**src/rtl/trace_stream_serialiser.sv**
```systemverilog
// trace_stream_serialiser: buffers 128-bit trace records in a FIFO and emits each as four AXI-Stream beats.
module trace_stream_serialiser #(
  parameter int FIFO_DEPTH   = 8,
  parameter int TDATA_WIDTH  = 32,
  parameter int RECORD_WIDTH = 128
) (
  input  logic                              clk,
  input  logic                              rst_n,
  input  logic                              rec_valid,
  input  logic [RECORD_WIDTH-1:0]           rec_in,
  output logic [TDATA_WIDTH-1:0]            m_axis_tdata,
  output logic                              m_axis_tvalid,
  input  logic                              m_axis_tready,
  output logic                              m_axis_tlast,
  output logic [$clog2(FIFO_DEPTH+1)-1:0]   fifo_level,
  output logic [15:0]                       dropped_count
);
  localparam int PW = $clog2(FIFO_DEPTH);
  localparam int LW = $clog2(FIFO_DEPTH+1);
  typedef enum logic {IDLE, SEND} state_t;
  state_t state, state_d;
  logic [1:0] idx, idx_d;
  logic [PW-1:0] wr_ptr, rd_ptr;
  logic [RECORD_WIDTH-1:0] mem [FIFO_DEPTH];
  logic [3:0][TDATA_WIDTH-1:0] beats;
  logic push, pop;
  logic [LW-1:0] level_d;
  // beats[3] is the record MSB word, so beat index idx maps to beats[~idx]
  always_comb begin
    beats = mem[rd_ptr];
    pop = state == SEND && m_axis_tready && idx == 2'd3;
    push = rec_valid && (fifo_level < LW'(FIFO_DEPTH) || pop);
    level_d = fifo_level + LW'(push) - LW'(pop);
    m_axis_tvalid = state == SEND;
    m_axis_tlast = m_axis_tvalid && idx == 2'd3;
    m_axis_tdata = m_axis_tvalid ? beats[~idx] : '0;
    state_d = state;
    idx_d = idx;
    if (state == IDLE) begin
      state_d = fifo_level != '0 ? SEND : IDLE;
      idx_d = '0;
    end else if (m_axis_tready) begin
      idx_d = idx + 2'd1;
      if (pop) state_d = level_d != '0 ? SEND : IDLE;
    end
  end
  always_ff @(posedge clk or negedge rst_n) begin
    if (!rst_n) begin
      state <= IDLE;
      idx <= '0;
      wr_ptr <= '0;
      rd_ptr <= '0;
      fifo_level <= '0;
      dropped_count <= '0;
    end else begin
      state <= state_d;
      idx <= idx_d;
      fifo_level <= level_d;
      if (push) wr_ptr <= wr_ptr + PW'(1);
      if (pop) rd_ptr <= rd_ptr + PW'(1);
      if (rec_valid && !push && dropped_count != 16'hFFFF) dropped_count <= dropped_count + 16'd1;
    end
  end
  // a push into a full FIFO only happens alongside a pop, so it reuses the slot being freed
  always_ff @(posedge clk) begin
    if (push) mem[wr_ptr] <= rec_in;
  end
endmodule
```
**config.mk**
```make
export PLATFORM = asap7
export DESIGN_NAME = trace_stream_serialiser
export DESIGN_NICKNAME = d
export VERILOG_FILES = /design/src/rtl/trace_stream_serialiser.sv
export SDC_FILE = /design/constraint.sdc
export NUM_CORES = 1
export LEC_CHECK = 0
export BUFFER_PORTS_ARGS = -buffer_cell BUFx2_ASAP7_75t_R
export CORE_ASPECT_RATIO = 1.75
export CORE_MARGIN = 1
export CORE_UTILIZATION = 30
export CORNER = BC
export CTS_CLUSTER_SIZE = 40
export DETAILED_ROUTE_END_ITERATION = 10
export PLACE_DENSITY = 0.54
export SLEW_MARGIN = 10
export SYNTH_ARGS = -nofsm -noshare
export SYNTH_HDL_FRONTEND = slang
export SYNTH_SLANG_ARGS = --single-unit
```
**constraint.sdc**
```tcl
# times in ps, capacitances in fF
create_clock -name clk -period 440 [get_ports clk]
set_input_delay 44 -clock clk [delete_from_list [all_inputs] [get_ports clk]]
set_output_delay 44 -clock clk [all_outputs]
set_load 0.5 [all_outputs]
```
==> metrics.cfg <==
[min_path]
hp-class = input pin to flop
min_from = rec_in[62]

[grt]
grt_pass1_vias = 42200
grtUsageTotal_pct = 9.12
grt_max_degree = 85
grt_overflow = 0
grt_first_pass_wirelength_um = 28700

[clock_network]
insertion_delay_ps = 79
cts_buffer_depth = 3
clk_pin_slew_ps = 25
cts.sinks = 1053
htreeDepth = 2
cts_inserted_buffers = 49
cts_tree = done
root_buffer = BUFx16f

[flow_run]
maxCapViolations = 0

[floorplanning]
rows = 238
initial_utilization_pct = 30.2
core_mm2 = 0.00237
die_y_um = 66.5
io_pins = 186
die_w_um = 38.9
dieArea_mm2 = 0.00259

[sta]
finalMaxSlewViolations = 0
max_slew_margin_pct = 37.7
period_needed_ps = 441
hold_violations = 0
finalCritPeriodShare_pct = 100
tightestPinTransition_ps = 199
fin_skew_ps = 10.7
fmax_ghz = 2.27
tns_ps = -1.07
rsz0062_at_grt = no
setup_violations = 1
worst_slack_ps = -1.07
holdWs_ps = 10.6

[power_and_ir_drop]
power_frac_clock_pct = 14.3
internal_power_mw = 13.9
seqPwrFrac_pct = 39.5
p_per_area_mw_per_mm2 = 27200
power.leakage_nw = 484
p_sw_mw = 7.00
p_sw_share_pct = 33.5
peakVddDrop_v = 0.00627
power_mw = 20.9
combPwrFrac_pct = 46.2

[critical_path]
worstPathMaxFanout = 56
end_kind = primary output
worstReg2RegStart = idx[0]$_DFFE_PN0P_
worst_path_most_repeated_cell = BUFx6f
slowest_stage = DFFASRHQNx1
max_stage_delay_ps = 48
critPathArrivalTime_ps = 397
critical_path_class = flop to primary output
worstPathBufferInverterCount = 4
crit_path_start = rd_ptr[0]$_DFFE_PN0P_
cp_top_family = buffers and inverters
worstPathRequired_ps = 396
startpoint_type = flop
path_cells = BUFx6f, BUFx6f, BUFx6f, AND2x2, AOI21x1, OA222x2, AO32x1, OA21x2, BUFx2

[synth]
synth_area_leaders = DFFHQNx1, OA21x2, NAND2x1
synth_commonest_cells = NAND2x1, OA21x2, DFFHQNx1, AND2x2, AO21x1
yosys_warnings = 1
yosys.area.top_type = DFFHQNx1
syn_area_um2 = 714
postSynth.asyncResetShare_pct = 2.75
avgSynthCellArea_um2 = 0.139
synth.most_common_cell = NAND2x1
ys_types = 41
synth_top_flop_cell = DFFHQNx1
synthDominantCellAreaShare_pct = 41.8
ys_seq_area_share_pct = 43.3
synthCells = 5121
yosys_register_bits = 1053

[detailed_routing]
dr_total_vias = 48300
vias_per_cell = 7.88
drc_errors = 0
initialDrtViolationCount = 891
ant_nets = 0
drt_pass1_iterations = 5
wl_m4_um = 1360
wire_per_inst_um = 3.32
routed_wl_um = 20300
m2_length_um = 7990
wl_m3_um = 10600

[place]
hpwl_um = 14100
dp_cells = 5683
gp_congestion = 0.575
port_buffers = 185
dp_slack_ps = 92.8
place_area_um2 = 717

[layout]
final_area_um2 = 770
final_cells = 6127
nets = 5625
fillers = 10700
diodes = 0
drive_gt1_share_pct = 45.8
area_delta_synth_final_pct = 7.80
final_util_pct = 32.5

[status]
status = complete, but fails checks
violations = negative setup slack

## power by group through the flow
stage	registers (mW)	clock network, mW	logic, mW
after global placement	8.39	0	9.47
after CTS	8.27	3.03	9.66
after floorplan	8.26	0	7.86
after global routing	8.36	3.12	10.0
final	8.26	2.99	9.66
after detailed placement	8.40	0	9.46
## sequential cells by signal, indices dropped and copies added (netlist names)
signal and cells:
m_axis_tvalid 1, wr_ptr 3, mem 1024, dropped_count 16, rd_ptr 3, fifo_level 4, idx 2
## placed cells by master, fill, tap and decap left out, drive strengths merged, types with 27 or more instances in the layout
cell type,netlist,routed
OR3,48,48
OAI21,30,30
BUF,424,792
AND2,449,449
AOI22,36,36
DFFASRHQN,29,29
AO221,27,27
TIEHI,1,29
AOI21,107,107
AO21,309,309
NAND2,1134,1134
OA21,1050,1050
DFFHQN,1024,1024
INV,112,125
OA211,102,102
## kinds of logic after synthesis
logic type | after synthesis | synth area share (%)
compound gates | 1833 | 28.2
simple gates | 1679 | 20.6
other cells | 1 | 0.00612
buf+inv | 536 | 7.35
fa+ha+maj | 1 | 0.0286
flops | 1053 | 43.3
xor+xnor | 18 | 0.404
## worst paths after layout
check,endpoint,depth (start not counted),slack (ps)
worst max register to register,mem[2][127]$_DFFE_PP_,7,91
worst min-delay path,mem[1][62]$_DFFE_PP_,4,11
worst min register to register,dropped_count[15]$_DFFE_PN0P_,1,42
max in group asynchronous,rd_ptr[0]$_DFFE_PN0P_,4,391
min in group asynchronous,fifo_level[1]$_DFF_PN0_,4,14
worst max-delay path,m_axis_tdata[22],9,-1
## tightest hold or removal path, stage by stage
cell    delay (ps)
BUFx2           12
BUFx2           13
BUFx2           19
OA21x2          18
## metal layers
metal | vias up | part of all wire, % | GRT usage (%)
M7 | - | 0 | 0
M6 | 0 | 0 | 0
M5 | 0 | 2.1 | 1.47
M4 | 225 | 6.7 | 1.90
M3 | 2093 | 52 | 20.1
M2 | 27900 | 39 | 20.5
M1 | 18100 | - | -
## timing repair
action | 4_1_cts | 5_1_grt
hold buffers | 352 | 0
gates cloned | 0 | 1
hold endpoints to repair | 1058 | 0
endpoints found under the setup margin | 1 | 12
resized for setup | 1 | 4
setup buffers | 0 | 1
## area by class of cell
class	instances	area (um^2)	share of cell area (%)
tie cells	29	1.27	0.165
multi-input cells	3531	352	45.8
inverters	112	4.99	0.648
clock buffers	76	24.7	3.21
well taps	596	17.4	2.26
repair buffers	716	58.1	7.54
flip-flops and latches	1053	310	40.2
clock inverters	14	1.62	0.210
Power figures use the tool's default switching activity.
